`src/rtl/rpn_pkg.sv`:
```
// Shared definitions for the RPN calculator: op-codes, error codes, engine FSM
// states and the seven-segment glyphs used by the display logic.
package rpn_pkg;

    localparam logic [2:0] OP_PUSH  = 3'b000;
    localparam logic [2:0] OP_POP   = 3'b001;
    localparam logic [2:0] OP_ADD   = 3'b010;
    localparam logic [2:0] OP_SUB   = 3'b011;
    localparam logic [2:0] OP_MUL   = 3'b100;
    localparam logic [2:0] OP_DUP   = 3'b101;
    localparam logic [2:0] OP_SWAP  = 3'b110;
    localparam logic [2:0] OP_CLEAR = 3'b111;

    localparam logic [1:0] ERR_NONE      = 2'b00;
    localparam logic [1:0] ERR_UNDERFLOW = 2'b01;
    localparam logic [1:0] ERR_OVERFLOW  = 2'b10;
    localparam logic [1:0] ERR_ARITH     = 2'b11;

    typedef enum logic [1:0] {
        S_IDLE = 2'b00,
        S_READ = 2'b01,
        S_EXEC = 2'b10
    } state_t;

    // Active-high segments, bit order {g,f,e,d,c,b,a}.
    localparam logic [6:0] SEG_BLANK = 7'b000_0000;
    localparam logic [6:0] SEG_E     = 7'b111_1001;
    localparam logic [6:0] SEG_R     = 7'b101_0000;

    function automatic logic [6:0] hex_to_seg(input logic [3:0] nib);
        logic [6:0] seg;
        case (nib)
            4'h0: seg = 7'b011_1111;
            4'h1: seg = 7'b000_0110;
            4'h2: seg = 7'b101_1011;
            4'h3: seg = 7'b100_1111;
            4'h4: seg = 7'b110_0110;
            4'h5: seg = 7'b110_1101;
            4'h6: seg = 7'b111_1101;
            4'h7: seg = 7'b000_0111;
            4'h8: seg = 7'b111_1111;
            4'h9: seg = 7'b110_1111;
            4'hA: seg = 7'b111_0111;
            4'hB: seg = 7'b111_1100;
            4'hC: seg = 7'b011_1001;
            4'hD: seg = 7'b101_1110;
            4'hE: seg = 7'b111_1001;
            default: seg = 7'b111_0001;
        endcase
        return seg;
    endfunction

endpackage

```
`src/rtl/stack_ram.sv`:
```
// Storage for all stack entries below the top-of-stack: one write port and one
// read port with a registered (1-cycle) read, so it maps onto block RAM.
module stack_ram #(
    parameter int WIDTH   = 8,
    parameter int ENTRIES = 15,
    parameter int AW      = 4
) (
    input  logic             clk_i,
    input  logic             wr_en_i,
    input  logic [AW-1:0]    wr_addr_i,
    input  logic [WIDTH-1:0] wr_data_i,
    input  logic [AW-1:0]    rd_addr_i,
    output logic [WIDTH-1:0] rd_data_o
);

    logic [WIDTH-1:0] mem_q [ENTRIES];

    // Contents are deliberately not reset; the engine never reads an entry it has not written.
    always_ff @(posedge clk_i) begin
        if (wr_en_i) begin
            mem_q[wr_addr_i] <= wr_data_i;
        end
        rd_data_o <= mem_q[rd_addr_i];
    end

endmodule

```
`src/rtl/rpn_stack_engine.sv`:
```
// Stack-and-ALU core of the RPN calculator: top-of-stack in a register, the
// rest of the stack in stack_ram, and a three-state FSM for ops that need NOS.
module rpn_stack_engine
    import rpn_pkg::*;
#(
    parameter int WIDTH = 8,
    parameter int DEPTH = 16
) (
    input  logic                       CLOCK_50,
    input  logic                       RESET_N,
    input  logic                       op_valid,
    input  logic [2:0]                 op_code,
    input  logic [WIDTH-1:0]           data_in,
    output logic                       ready,
    output logic [WIDTH-1:0]           top,
    output logic [$clog2(DEPTH+1)-1:0] count,
    output logic                       empty,
    output logic                       full,
    output logic [1:0]                 err
);

    localparam int CW      = $clog2(DEPTH + 1);
    localparam int ENTRIES = DEPTH - 1;
    localparam int AW      = (ENTRIES > 1) ? $clog2(ENTRIES) : 1;

    state_t           state_q, state_d;
    logic [2:0]       op_q, op_d;
    logic [WIDTH-1:0] tos_q, tos_d;
    logic [CW-1:0]    count_q, count_d;
    logic [1:0]       err_q, err_d;

    logic             wr_en;
    logic [AW-1:0]    wr_addr;
    logic [WIDTH-1:0] wr_data;
    logic [AW-1:0]    rd_addr;
    logic [WIDTH-1:0] rd_data;

    logic [WIDTH:0]     sum_w;
    logic [WIDTH:0]     diff_w;
    logic [2*WIDTH-1:0] prod_w;

    // NOS lives at count-2; the address is held steady through S_READ so the
    // registered read is valid by S_EXEC.
    assign rd_addr = AW'(count_q - CW'(2));

    assign sum_w  = {1'b0, rd_data} + {1'b0, tos_q};
    assign diff_w = {1'b0, rd_data} - {1'b0, tos_q};
    assign prod_w = (2*WIDTH)'(rd_data) * (2*WIDTH)'(tos_q);

    stack_ram #(
        .WIDTH   (WIDTH),
        .ENTRIES (ENTRIES),
        .AW      (AW)
    ) u_stack_ram (
        .clk_i     (CLOCK_50),
        .wr_en_i   (wr_en),
        .wr_addr_i (wr_addr),
        .wr_data_i (wr_data),
        .rd_addr_i (rd_addr),
        .rd_data_o (rd_data)
    );

    always_ff @(posedge CLOCK_50 or negedge RESET_N) begin
        if (!RESET_N) begin
            state_q <= S_IDLE;
            op_q    <= OP_PUSH;
            tos_q   <= '0;
            count_q <= '0;
            err_q   <= ERR_NONE;
        end else begin
            state_q <= state_d;
            op_q    <= op_d;
            tos_q   <= tos_d;
            count_q <= count_d;
            err_q   <= err_d;
        end
    end

    always_comb begin
        state_d = state_q;
        op_d    = op_q;
        tos_d   = tos_q;
        count_d = count_q;
        err_d   = err_q;
        wr_en   = 1'b0;
        wr_addr = AW'(count_q - CW'(1));
        wr_data = tos_q;

        case (state_q)
            S_IDLE: begin
                if (op_valid) begin
                    case (op_code)
                        OP_PUSH: begin
                            if (count_q == CW'(DEPTH)) begin
                                err_d = ERR_OVERFLOW;
                            end else begin
                                wr_en   = (count_q != '0);
                                tos_d   = data_in;
                                count_d = count_q + CW'(1);
                            end
                        end
                        OP_DUP: begin
                            if (count_q == '0) begin
                                err_d = ERR_UNDERFLOW;
                            end else if (count_q == CW'(DEPTH)) begin
                                err_d = ERR_OVERFLOW;
                            end else begin
                                wr_en   = 1'b1;
                                count_d = count_q + CW'(1);
                            end
                        end
                        OP_POP: begin
                            if (count_q == '0) begin
                                err_d = ERR_UNDERFLOW;
                            end else if (count_q == CW'(1)) begin
                                tos_d   = '0;
                                count_d = '0;
                            end else begin
                                op_d    = op_code;
                                state_d = S_READ;
                            end
                        end
                        OP_CLEAR: begin
                            tos_d   = '0;
                            count_d = '0;
                            err_d   = ERR_NONE;
                        end
                        default: begin
                            // ADD, SUB, MUL, SWAP all need two operands.
                            if (count_q < CW'(2)) begin
                                err_d = ERR_UNDERFLOW;
                            end else begin
                                op_d    = op_code;
                                state_d = S_READ;
                            end
                        end
                    endcase
                end
            end
            S_READ: begin
                state_d = S_EXEC;
            end
            S_EXEC: begin
                state_d = S_IDLE;
                case (op_q)
                    OP_POP: begin
                        tos_d   = rd_data;
                        count_d = count_q - CW'(1);
                    end
                    OP_ADD: begin
                        tos_d   = sum_w[WIDTH-1:0];
                        count_d = count_q - CW'(1);
                        if (sum_w[WIDTH]) err_d = ERR_ARITH;
                    end
                    OP_SUB: begin
                        tos_d   = diff_w[WIDTH-1:0];
                        count_d = count_q - CW'(1);
                        if (diff_w[WIDTH]) err_d = ERR_ARITH;
                    end
                    OP_MUL: begin
                        tos_d   = prod_w[WIDTH-1:0];
                        count_d = count_q - CW'(1);
                        if (|prod_w[2*WIDTH-1:WIDTH]) err_d = ERR_ARITH;
                    end
                    OP_SWAP: begin
                        wr_en   = 1'b1;
                        wr_addr = rd_addr;
                        tos_d   = rd_data;
                    end
                    default: ;
                endcase
            end
            default: begin
                state_d = S_IDLE;
            end
        endcase
    end

    assign ready = (state_q == S_IDLE);
    assign top   = tos_q;
    assign count = count_q;
    assign empty = (count_q == '0);
    assign full  = (count_q == CW'(DEPTH));
    assign err   = err_q;

endmodule

```
`config.mk`:
```
export PLATFORM = ihp-sg13g2
export DESIGN_NAME = rpn_stack_engine
export DESIGN_NICKNAME = d
export VERILOG_FILES = /design/src/rtl/rpn_pkg.sv /design/src/rtl/stack_ram.sv /design/src/rtl/rpn_stack_engine.sv
export SDC_FILE = /design/constraint.sdc
export NUM_CORES = 1
export LEC_CHECK = 0
export ABC_CLOCK_PERIOD_IN_PS = 2100
export BUFFER_PORTS_ARGS = -buffer_cell sg13g2_buf_4
export CAP_MARGIN = 25
export CORE_MARGIN = 22
export CORE_UTILIZATION = 35
export CTS_CLUSTER_SIZE = 7
export DETAILED_ROUTE_END_ITERATION = 7
export PLACE_DENSITY = 0.54
export SETUP_SLACK_MARGIN = 0.5
export SYNTH_ARGS = -nofsm -noshare
export SYNTH_HDL_FRONTEND = slang
export SYNTH_SLANG_ARGS = --single-unit
export TNS_END_PERCENT = 10
```
`constraint.sdc`:
```
create_clock -name CLOCK_50 -period 2.1 [get_ports CLOCK_50]
set_input_delay 0 -clock CLOCK_50 [delete_from_list [all_inputs] [get_ports CLOCK_50]]
set_output_delay 0 -clock CLOCK_50 [all_outputs]
set_load 0.05 [all_outputs]
```
==> key figures, run 1 <==
Run status
  • Status: complete, but fails checks
  • Failing checks: fanout limit

Setup path
  • Worst Setup SP: top[2]
  • WS Path Type: flip-flop to flip-flop
  • CP startpoint kind: flip-flop
  • R2R Path End: err[0]
  • Reg2reg setup slack: 0.12 ns
  • Critical Path Sink Type: flip-flop
  • Crit path capture: err[0]
  • RR Startpoint: top[2]
  • Reg2reg path depth: 15
  • Worst-path fanout max: 7
  • Required @ worst endpoint: 2.36 ns
  • CP Data Arrival Time: 2.24 ns

Detailed routing
  • Metal2 wire length: 20,350 µm
  • Metal4 wire len: 1487 µm
  • WL Metal3: 18,420 µm
  • Via count: 8,870
  • Vias/cell: 6.014
  • Residual DRC: 0
  • Routed Antenna Nets: 0
  • DRC marker count from the first detailed-route iteration: 452
  • Routed WL: 40,260 µm
  • Total iterations of the first detailed-routing run: 5
  • WL/cell: 27.29 µm

Die
  • I/O pins: 32
  • Initial core utilization: 0.3565
  • Core box area: 0.04883 mm²
  • Die area: 0.07130 mm²
  • # rows: 58
  • TAP cells: 0
  • Die X: 267.0 µm
  • Die Ht: 267.0 µm

Finish
  • Area grow syn2layout: 28.84%
  • ANT cells: 0
  • Commonest non-fill, non-tap cell in the layout: buf_1
  • Layout Nets: 1,479
  • Post-Layout Cell Count: 1,475
  • Proportion of layout cells with a drive suffix above 1: 0.1600
  • Most frequent cells in the layout: 170 x buf_1, 146 x nand2_1, 135 x o21ai_1

Place
  • Routability cong.: 0.4802
  • Worst slack, placed: -0.002244 ns
  • Port bufs: 31
  • Dpl cells: 1,319
  • Final HPWL DP: 30,030 µm

Job
  • Max-cap violations: 0

Global routing
  • Remaining global-route overflow: 0
  • Initial antenna violation count: 0
  • Total track usage: 0.07304
  • Busiest grt layer: Metal2
  • Pin count of the biggest net entering global routing: 17
  • First-pass GRT wire length: 61,080 µm
  • GR Metal2 Demand/Resource: 0.1716
  • Metal3 usage: 0.1223
  • Vias in the first global route: 8,976
  • Global Route Metal4 Usage: 0.003490

CTS
  • Clk pin slew, worst setup/hold paths: 0.03 ns
  • Skew-Pair Late Insertion Delay: 0.38 ns
  • Clk sinks: 148
  • Max H-tree Level: 5
  • Maximum clock path buffer count: 3
  • Root Buffer: buf_8
  • Num CTS Buffers: 49
  • CTS tree: built

STA
  • Worst-margin pin slew: 0.4825 ns
  • Clock skew: 0.01339 ns
  • Final worst slack: 0.1170 ns
  • Final Setup Violations: 0
  • Max-fanout violation count: 1
  • Post-layout min period: 1.983 ns
  • Fmax: 0.5043 GHz
  • Final Hold Viols: 0
  • Slew Limit Headroom: 0.8076
  • Period utilisation layout: 0.9443
  • Max Slew Vio Count: 0
  • Unrepaired setup endpoints after global routing: true
  • Total negative slack: 0 ns

Logic synthesis
  • Yosys reg bits: 148
  • Mean Syn Cell Area: 15.88 µm²
  • Mapped Area: 0.01741 mm²
  • Post-Syn Instances: 1,096
  • Sequential fraction of the synthesis area: 0.4165
  • Unique cell type count in the Yosys netlist: 31
  • Synth warn: 1

Power
  • VDD IR max: 16,080 µV
  • Total Power: 15,380 µW
  • Cell area power density: 685.7 mW/mm²
  • Leakage: 1.784 µW

Min path
  • Hold path depth: 4
  • Min-delay worst type: input port to flip-flop
worst min path at each step:
stage / startpoint / to / slack (ns)
2_1_floorplan: RESET_N / count[0] / 0.1
3_3_place_gp: op_code[0] / op_q[0] / 0.18
3_5_place_dp: op_code[0] / op_q[0] / 0.18
4_1_cts: op_code[0] / op_q[0] / 0.16
5_1_grt: RESET_N / op_q[0] / 0.17
6_report: op_code[0] / op_q[0] / 0.19
Yosys cell counts:
cell type	instances	area (µm²)
nand4_1	7	76.20
nor3_1	14	127.0
nor3_2	1	16.33
inv_1	22	119.8
a21o_1	13	165.1
dfrbpq_1	148	7250
nand2_2	2	21.77
nor4_1	6	65.32
mux4_1	20	762.0
and3_1	4	50.80
nand2_1	166	1205
or3_1	2	25.40
and2_1	36	326.6
a221oi_1	15	217.7
buf_8	4	94.35
o21ai_1	135	1225
nor2b_1	17	154.2
buf_4	2	29.03
buf_2	12	108.9
or2_1	9	81.65
nand3b_1	2	25.40
a21oi_1	55	499.0
tiehi	1	7.258
a22oi_1	30	325.5
nand2b_1	23	208.7
buf_1	89	645.9
xor2_1	24	348.4
nand3_1	29	263.1
nor2_1	58	420.9
mux2_1	100	1814
xnor2_1	50	725.8
metrics by stage:
| step | area (µm²) | hold slack, ns | utilization |
|---|---|---|---|
| global placement | 19270 | 0.1836 | 0.3946 |
| CTS | 21720 | 0.1634 | 0.4449 |
| detailed placement | 19270 | 0.1821 | 0.3947 |
| floorplan | 18370 | 0.09701 | - |
| global route | 22430 | 0.1709 | 0.4593 |
| finish | 22430 | 0.1851 | 0.4593 |
sequential cells by signal (all words and copies together), names as in the netlist:
| register | flops |
|---|---|
| op_q | 3 |
| u_stack_ram.rd_data_o | 8 |
| top | 8 |
| state_q | 2 |
| err | 2 |
| u_stack_ram.mem_q | 120 |
| count | 5 |
final cells by class:
type                       instances  area (µm²)
clock inverter                    12       65.32
tie                              128       929.0
multi-input combinational        818        9362
inverter                          22       119.8
sequential                       148        7281
timing repair buffer             298        3166
fill                            2933       26400
clock buffer                      49        1504
where the power goes:
part | internal (µW) | total, µW | switching [µW]
combinational | 2940 | 6460 | 3530
clock | 2280 | 3320 | 1050
sequential | 5130 | 5590 | 464
total | 10300 | 15400 | 5040
critical path, cell delays in order (launching register included):
cell      delay (ns)
dfrbpq_2        0.25
nand2_2         0.07
xor2_1          0.11
xnor2_1         0.10
buf_2           0.10
buf_1           0.08
buf_1           0.09
nand2b_1        0.10
mux2_2          0.16
a22oi_1         0.12
o21ai_1         0.14
a221oi_1        0.20
nor3_2          0.09
buf_1           0.08
o21ai_1         0.10
a21oi_1         0.08
layer usage:
metal / vias to the layer above / share of wire
Metal1: 4531 / -
Metal2: 4116 / 0.51
Metal3: 223 / 0.46
Metal4: 0 / 0.037
Metal5: - / 0
logic make-up after synthesis:
group,count (synthesis),synth area share
mux,120,0.1480
other cells,1,0.0004170
buf+inv,129,0.05733
compound gates,248,0.1397
flops,148,0.4165
simple gates,376,0.1763
xor+xnor,74,0.06171
what timing repair did:
item | 4_1_cts | 5_1_grt
gates resized for setup | 59 | 102
hold buffers | 13 | 0
endpoints found under the hold margin | 17 | 0
setup endpoints to repair | 139 | 139
pin swaps | 43 | 45
setup buffers | 52 | 30
Power figures use the tool's default switching activity.
==> run 2: changes to the inputs <==
Settings changed: PLACE_DENSITY 0.54 to default.
==> run 2 against run 1 <==
Effect of this change: total power shrank 1.1%; the flow still finishes with violations (fanout limit); sequential power hardly changed; count of clock-buffer cells in the layout did not move; wire length decreased by 4.0%; critical path type unchanged; final area fell by 2.6%; die area unchanged.
==> key figures, run 2 (synthesis results as in run 1) <==
Setup path
  • Reg2reg setup slack: 0.18 ns (+0.06 ns)
  • WP buf/inv: 1 (-3)
  • CP top delay family: compound AO/OA/AOI/OAI gates
  • Critical Path Sink Type: flip-flop
  • Worst-path fanout max: 6 (-1)
  • Critical Path Max Stage Delay: 0.25 ns (about the same)
  • CP Data Arrival Time: 2.15 ns (-0.09 ns)
  • WS Path Type: flip-flop to flip-flop
  • Required @ worst endpoint: 2.33 ns (-0.03 ns)
  • Slowest-stage cell, CP: dfrbpq_2
  • CP startpoint kind: flip-flop
  • Crit path cell chain: buf_2 -> nand2_1 -> xnor2_1 -> xnor2_1 -> xnor2_1 -> o21ai_1 -> a22oi_1 -> o21ai_1 -> a221oi_1 -> nor3_2 -> o21ai_1 -> a221oi_1

Power
  • VDD IR max: 10,730 µV (-33%)
  • Logic pwr share: 0.414 (-0.006)
  • Switch share: 0.3285 (+0.001070)
  • Seq pwr share: 0.370 (+0.006)
  • Power share of the clock group: 0.217 (about the same)
  • Leakage: 1.812 µW (+1.6%)
  • Sw power: 4995 µW (-0.80%)
  • Int Pwr: 10,210 µW (-1.3%)
  • Cell area power density: 696.4 mW/mm² (+1.6%)

STA
  • Period utilisation layout: 0.9134 (-0.03088)
  • Max-fanout violation count: 1 (unchanged)
  • Worst-margin pin slew: 0.4688 ns (-0.01375 ns)
  • Fmax: 0.5213 GHz (+3.4%)
  • Clock skew: 0.006487 ns (-0.006904 ns)
  • Unrepaired setup endpoints after global routing: true
  • Final Hold Viols: 0 (unchanged)
  • Max Slew Vio Count: 0 (unchanged)
  • Post-layout min period: 1.918 ns (-0.06484 ns)
  • Slew Limit Headroom: 0.8130 (+0.005483)
  • Total negative slack: 0 ns (unchanged)
  • Final Setup Violations: 0 (unchanged)

Place
  • Port bufs: 31 (unchanged)
  • Routability cong.: 0.4726 (-1.6%)
  • Final HPWL DP: 28,550 µm (-4.9%)
  • Dpl cells: 1,291 (-2.1%)

Detailed routing
  • Total iterations of the first detailed-routing run: 5 (unchanged)
  • DRC marker count from the first detailed-route iteration: 472 (+4.4%)
  • WL/cell: 26.85 µm (-1.6%)
  • Routed WL: 38,640 µm (-4.0%)
  • Vias/cell: 6.104 (+1.5%)
  • Residual DRC: 0 (unchanged)
  • Routed Antenna Nets: 0 (unchanged)
  • Via count: 8,783 (-0.98%)

Global routing
  • Initial antenna violation count: 0 (unchanged)
  • First-pass GRT wire length: 58,520 µm (-4.2%)
  • Vias in the first global route: 8,661 (-3.5%)
  • Remaining global-route overflow: 0 (unchanged)
  • Pin count of the biggest net entering global routing: 17 (unchanged)
  • Total track usage: 0.06965 (-0.003396)

Finish
  • Max FFs per register: 120 (unchanged)
  • Most frequent cells in the layout: 157 x nand2_1, 157 x buf_1, 135 x o21ai_1
  • Layout Nets: 1,443 (-2.4%)
  • Proportion of layout cells with a drive suffix above 1: 0.1355 (-0.02449)
  • Fill cells: 2,949 (+0.55%)
  • Biggest register: u_stack_ram.mem_q
  • Post-Layout Cell Count: 1,439 (-2.4%)
  • ANT cells: 0 (unchanged)
  • Area grow syn2layout: 25.43%

Die
  • Die X: 267.0 µm (unchanged)
  • Initial core utilization: 0.3565 (unchanged)
  • Die Ht: 267.0 µm (unchanged)
  • I/O pins: 32 (unchanged)
  • Core box area: 0.04883 mm² (unchanged)
  • TAP cells: 0 (unchanged)
  • Die area: 0.07130 mm² (unchanged)
  • # rows: 58 (unchanged)

CTS
  • Clk sinks: 148 (unchanged)
  • Num CTS Buffers: 49 (unchanged)
  • Maximum clock path buffer count: 3 (unchanged)
  • Max H-tree Level: 5 (unchanged)
  • Root Buffer: buf_8
  • Skew-Pair Late Insertion Delay: 0.37 ns (about the same)
  • Clk pin slew, worst setup/hold paths: 0.03 ns (about the same)
  • CTS tree: built

Job
  • Max-cap violations: 0 (unchanged)

Run status
  • Failing checks: fanout limit
  • Status: complete, but fails checks

Min path
  • Min-delay worst type: input port to async pin
[run 2: cell count changes in the layout (fill, tap and decap cells not counted), sizes merged]
cell         before  now
dlygate4sd3      13   14
buf             334  297
[run 2: final timing paths]
check | from | endpoint | cells past startpoint
worst max-delay path | top[3] | err[1] | 12
worst min-delay path | RESET_N | top[0] | 2
worst max register to register | top[3] | err[1] | 12
worst min register to register | u_stack_ram.mem_q[12][5] | u_stack_ram.mem_q[12][5] | 2
max in group asynchronous | RESET_N | top[5] | 4
min in group CLOCK_50 | op_code[1] | op_q[1] | 3
[run 2: power by group through the flow]
stage | logic, µW | clock network, µW | registers (µW)
3_5_place_dp | 5530 | 0 | 5630
6_report | 6290 | 3290 | 5620
3_3_place_gp | 5470 | 0 | 5600
2_1_floorplan | 4030 | 0 | 5550
5_1_grt | 6840 | 3460 | 5700
4_1_cts | 5940 | 3320 | 5620
[run 2: repair_timing]
action	in CTS	in global routing
setup buffers	42	31
hold buffers	14	0
endpoints found under the setup margin	121	142
pin swaps	49	40
resized for setup	60	46
hold endpoints to repair	20	0
[run 2: cell type report]
type                       count  area [µm²]  area share
clock buffer                  49        1504     0.06889
clock inverter                12       65.32    0.002992
inverter                      22       119.8    0.005484
multi-input combinational    818        9313      0.4265
sequential                   148        7283      0.3336
tie                          128       929.0     0.04255
timing repair buffer         262        2620      0.1200
[run 2: metal layers]
| layer | track usage | routed length, µm | part of all wire | vias up |
|---|---|---|---|---|
| Metal1 | - | - | - | 4464 |
| Metal2 | 0.1734 | 20320 | 0.53 | 4066 |
| Metal3 | 0.1108 | 16800 | 0.43 | 251 |
| Metal5 | 0 | 8 | 0.00021 | - |
| Metal4 | 0.0009628 | 1514 | 0.039 | 2 |
[run 2: through the flow]
step / cell area [µm²] / hold slack, ns / util / setup slack [ns] / total power [µW]
floorplan: 18370 / 0.09701 / - / 0.1727 / 9578
finish: 21830 / 0.2216 / 0.4472 / 0.1818 / 15210
global placement: 19030 / 0.2195 / 0.3898 / 0.09204 / 11070
global route: 21830 / 0.1946 / 0.4472 / 0.08075 / 16000
detailed placement: 19030 / 0.2208 / 0.3898 / 0.05234 / 11160
CTS: 21420 / 0.1989 / 0.4386 / 0.2420 / 14880
==> run 3: changes to the inputs <==
Settings changed: CORE_UTILIZATION 35 to 31.
==> run 3 against run 2 <==
Effect of this change: the flow still finishes with violations (fanout limit); clock power is essentially flat; maximum frequency shrank 3.4%; critical path depth is the same; sequential power is essentially flat; count of clock-buffer cells in the layout is the same; first-iteration DRC count grew 16%; setup slack lost 0.067 ns; highest routed layer unchanged.
==> key figures, run 3 (synthesis results as in run 1) <==
STA
  • Slew Limit Headroom: 0.8163 (+0.003287)
  • Fmax: 0.5038 GHz (-3.4%)
  • Clock skew: 0.02031 ns (+0.01383 ns)
  • Worst hold slack: 0.1122 ns (-0.1095 ns)
  • Final Hold Viols: 0 (unchanged)
  • Period utilisation layout: 0.9451 (+0.03172)
  • Max-fanout violation count: 1 (unchanged)
  • Worst-margin pin slew: 0.4605 ns (-0.008241 ns)
  • Final worst slack: 0.1152 ns (-0.06660 ns)
  • Final Setup Violations: 0 (unchanged)
  • Unrepaired setup endpoints after global routing: true
  • Max Slew Vio Count: 0 (unchanged)
  • Post-layout min period: 1.985 ns (+0.06660 ns)

Global routing
  • Initial antenna violation count: 0 (unchanged)
  • Vias in the first global route: 8,678 (+0.20%)
  • First-pass GRT wire length: 59,340 µm (+1.4%)
  • Remaining global-route overflow: 0 (unchanged)
  • Pin count of the biggest net entering global routing: 17 (unchanged)
  • Total track usage: 0.06320 (-0.006452)

Power
  • Cell area power density: 695.9 mW/mm² (about the same)
  • VDD IR max: 19,110 µV (+78%)
  • Leakage: 2.238 µW (+24%)

Detailed routing
  • Vias/cell: 6.140 (+0.59%)
  • Via count: 8,835 (+0.59%)
  • DRC marker count from the first detailed-route iteration: 548 (+16%)
  • WL/cell: 26.98 µm (+0.50%)
  • Total iterations of the first detailed-routing run: 5 (unchanged)
  • Residual DRC: 0 (unchanged)
  • Routed Antenna Nets: 0 (unchanged)
  • Routed WL: 38,830 µm (+0.50%)

Die
  • Core box area: 0.05546 mm² (+14%)
  • # rows: 62 (+6.9%)
  • Die area: 0.07894 mm² (+11%)
  • Die X: 281.0 µm (+5.2%)
  • Initial core utilization: 0.3139 (-0.04262)
  • Die Ht: 281.0 µm (+5.2%)
  • I/O pins: 32 (unchanged)
  • TAP cells: 0 (unchanged)

Place
  • Port bufs: 31 (unchanged)
  • Dpl cells: 1,290 (-0.077%)
  • Final HPWL DP: 29,070 µm (+1.8%)
  • Worst slack, placed: 0.05469 ns (+0.002349 ns)
  • Routability cong.: 0.4779 (+1.1%)

Setup path
  • CP Data Arrival Time: 2.22 ns (+0.07 ns)
  • Required @ worst endpoint: 2.34 ns (about the same)
  • Worst-path fanout max: 7 (+1)
  • CP startpoint kind: flip-flop
  • WS Path Type: flip-flop to flip-flop
  • Critical Path Sink Type: flip-flop

Finish
  • Area taken by multi-input logic gates: 0.009270 mm² (-0.47%)
  • Fill cells: 3,457 (+17%)
  • ANT cells: 0 (unchanged)
  • Biggest register: u_stack_ram.mem_q
  • Post-Layout Cell Count: 1,439 (unchanged)
  • Layout Nets: 1,443 (unchanged)
  • Most frequent cells in the layout: 170 x buf_1, 155 x nand2_1, 135 x o21ai_1
  • Proportion of layout cells with a drive suffix above 1: 0.1230 (-0.01251)
  • Commonest non-fill, non-tap cell in the layout: buf_1
  • Storage element area: 0.007283 mm² (unchanged)
  • Max FFs per register: 120 (unchanged)
  • Area grow syn2layout: 24.99%
  • Util after Layout: 0.3923 (-0.05483)

Min path
  • Min-delay worst type: input port to flip-flop

Run status
  • Status: complete, but fails checks
  • Failing checks: fanout limit

CTS
  • CTS tree: built
  • Num CTS Buffers: 49 (unchanged)
  • Skew-Pair Late Insertion Delay: 0.37 ns (about the same)
  • Maximum clock path buffer count: 3 (unchanged)
  • Clk pin slew, worst setup/hold paths: 0.03 ns (about the same)
  • Root Buffer: buf_8
  • Max H-tree Level: 5 (unchanged)
  • Clk sinks: 148 (unchanged)

Job
  • Max-cap violations: 0 (unchanged)
[run 3: cell count changes in the layout (fill, tap and decap cells not counted), moves of 3 or more]
cell	previous run	this run
buf_2	36	27
buf_1	157	170
a21oi_2	7	2
a21oi_1	48	53
buf_4	41	38
[run 3: power by group]
part	internal (µW)	switching, µW
registers	5130	491
logic	2780	3440
clock network	2270	1020
[run 3: layout make-up]
class / count / share of cell area
clock inverters: 12 / 0.003002
inverters: 22 / 0.005504
multi-input cells: 818 / 0.4260
repair buffers: 262 / 0.1189
flip-flops and latches: 148 / 0.3347
tie cells: 128 / 0.04270
clock buffers: 49 / 0.06913
[run 3: worst paths after layout]
path | startpoint | to | slack [ns] | cells after the start
worst min register to register | u_stack_ram.mem_q[9][5] | u_stack_ram.mem_q[9][5] | 0.28 | 2
worst max-delay path | top[4] | top[6] | 0.12 | 12
max in group asynchronous | RESET_N | op_q[1] | 1.26 | 4
worst max register to register | top[4] | top[6] | 0.12 | 12
worst min-delay path | op_code[1] | err[0] | 0.11 | 6
min in group asynchronous | RESET_N | top[6] | 0.25 | 2
[run 3: critical path, stage by stage, from the launching register on]
cell      delay (ns)
dfrbpq_2        0.24
a22oi_1         0.08
o21ai_1         0.19
xor2_1          0.24
xor2_1          0.17
xnor2_1         0.15
xor2_1          0.23
buf_1           0.11
buf_1           0.07
buf_1           0.07
xnor2_1         0.13
a21oi_2         0.09
o21ai_1         0.09
[run 3: routing by layer]
metal | vias up | GRT usage | wire, µm | part of all wire
Metal1 | 4467 | - | - | -
Metal2 | 4083 | 0.1547 | 19950 | 0.51
Metal3 | 281 | 0.1023 | 17210 | 0.44
Metal4 | 4 | 0.001240 | 1637 | 0.042
Metal5 | - | 0 | 36 | 0.00093
[run 3: what timing repair did]
item                                   4_1_cts  5_1_grt
setup endpoints to repair                  121      132
hold buffers                                14        0
setup buffers                               41       33
pin swaps                                   44       34
resized for setup                           56       35
endpoints found under the hold margin       20        0
[run 3: metrics by stage]
stage / power [µW] / cell area, µm² / TNS, ns
2_1_floorplan: 9578 / 18370 / 0
3_3_place_gp: 11050 / 19020 / 0
3_5_place_dp: 11150 / 19020 / 0
4_1_cts: 14820 / 21360 / 0
5_1_grt: 15920 / 21760 / -0.01733
6_report: 15140 / 21760 / 0
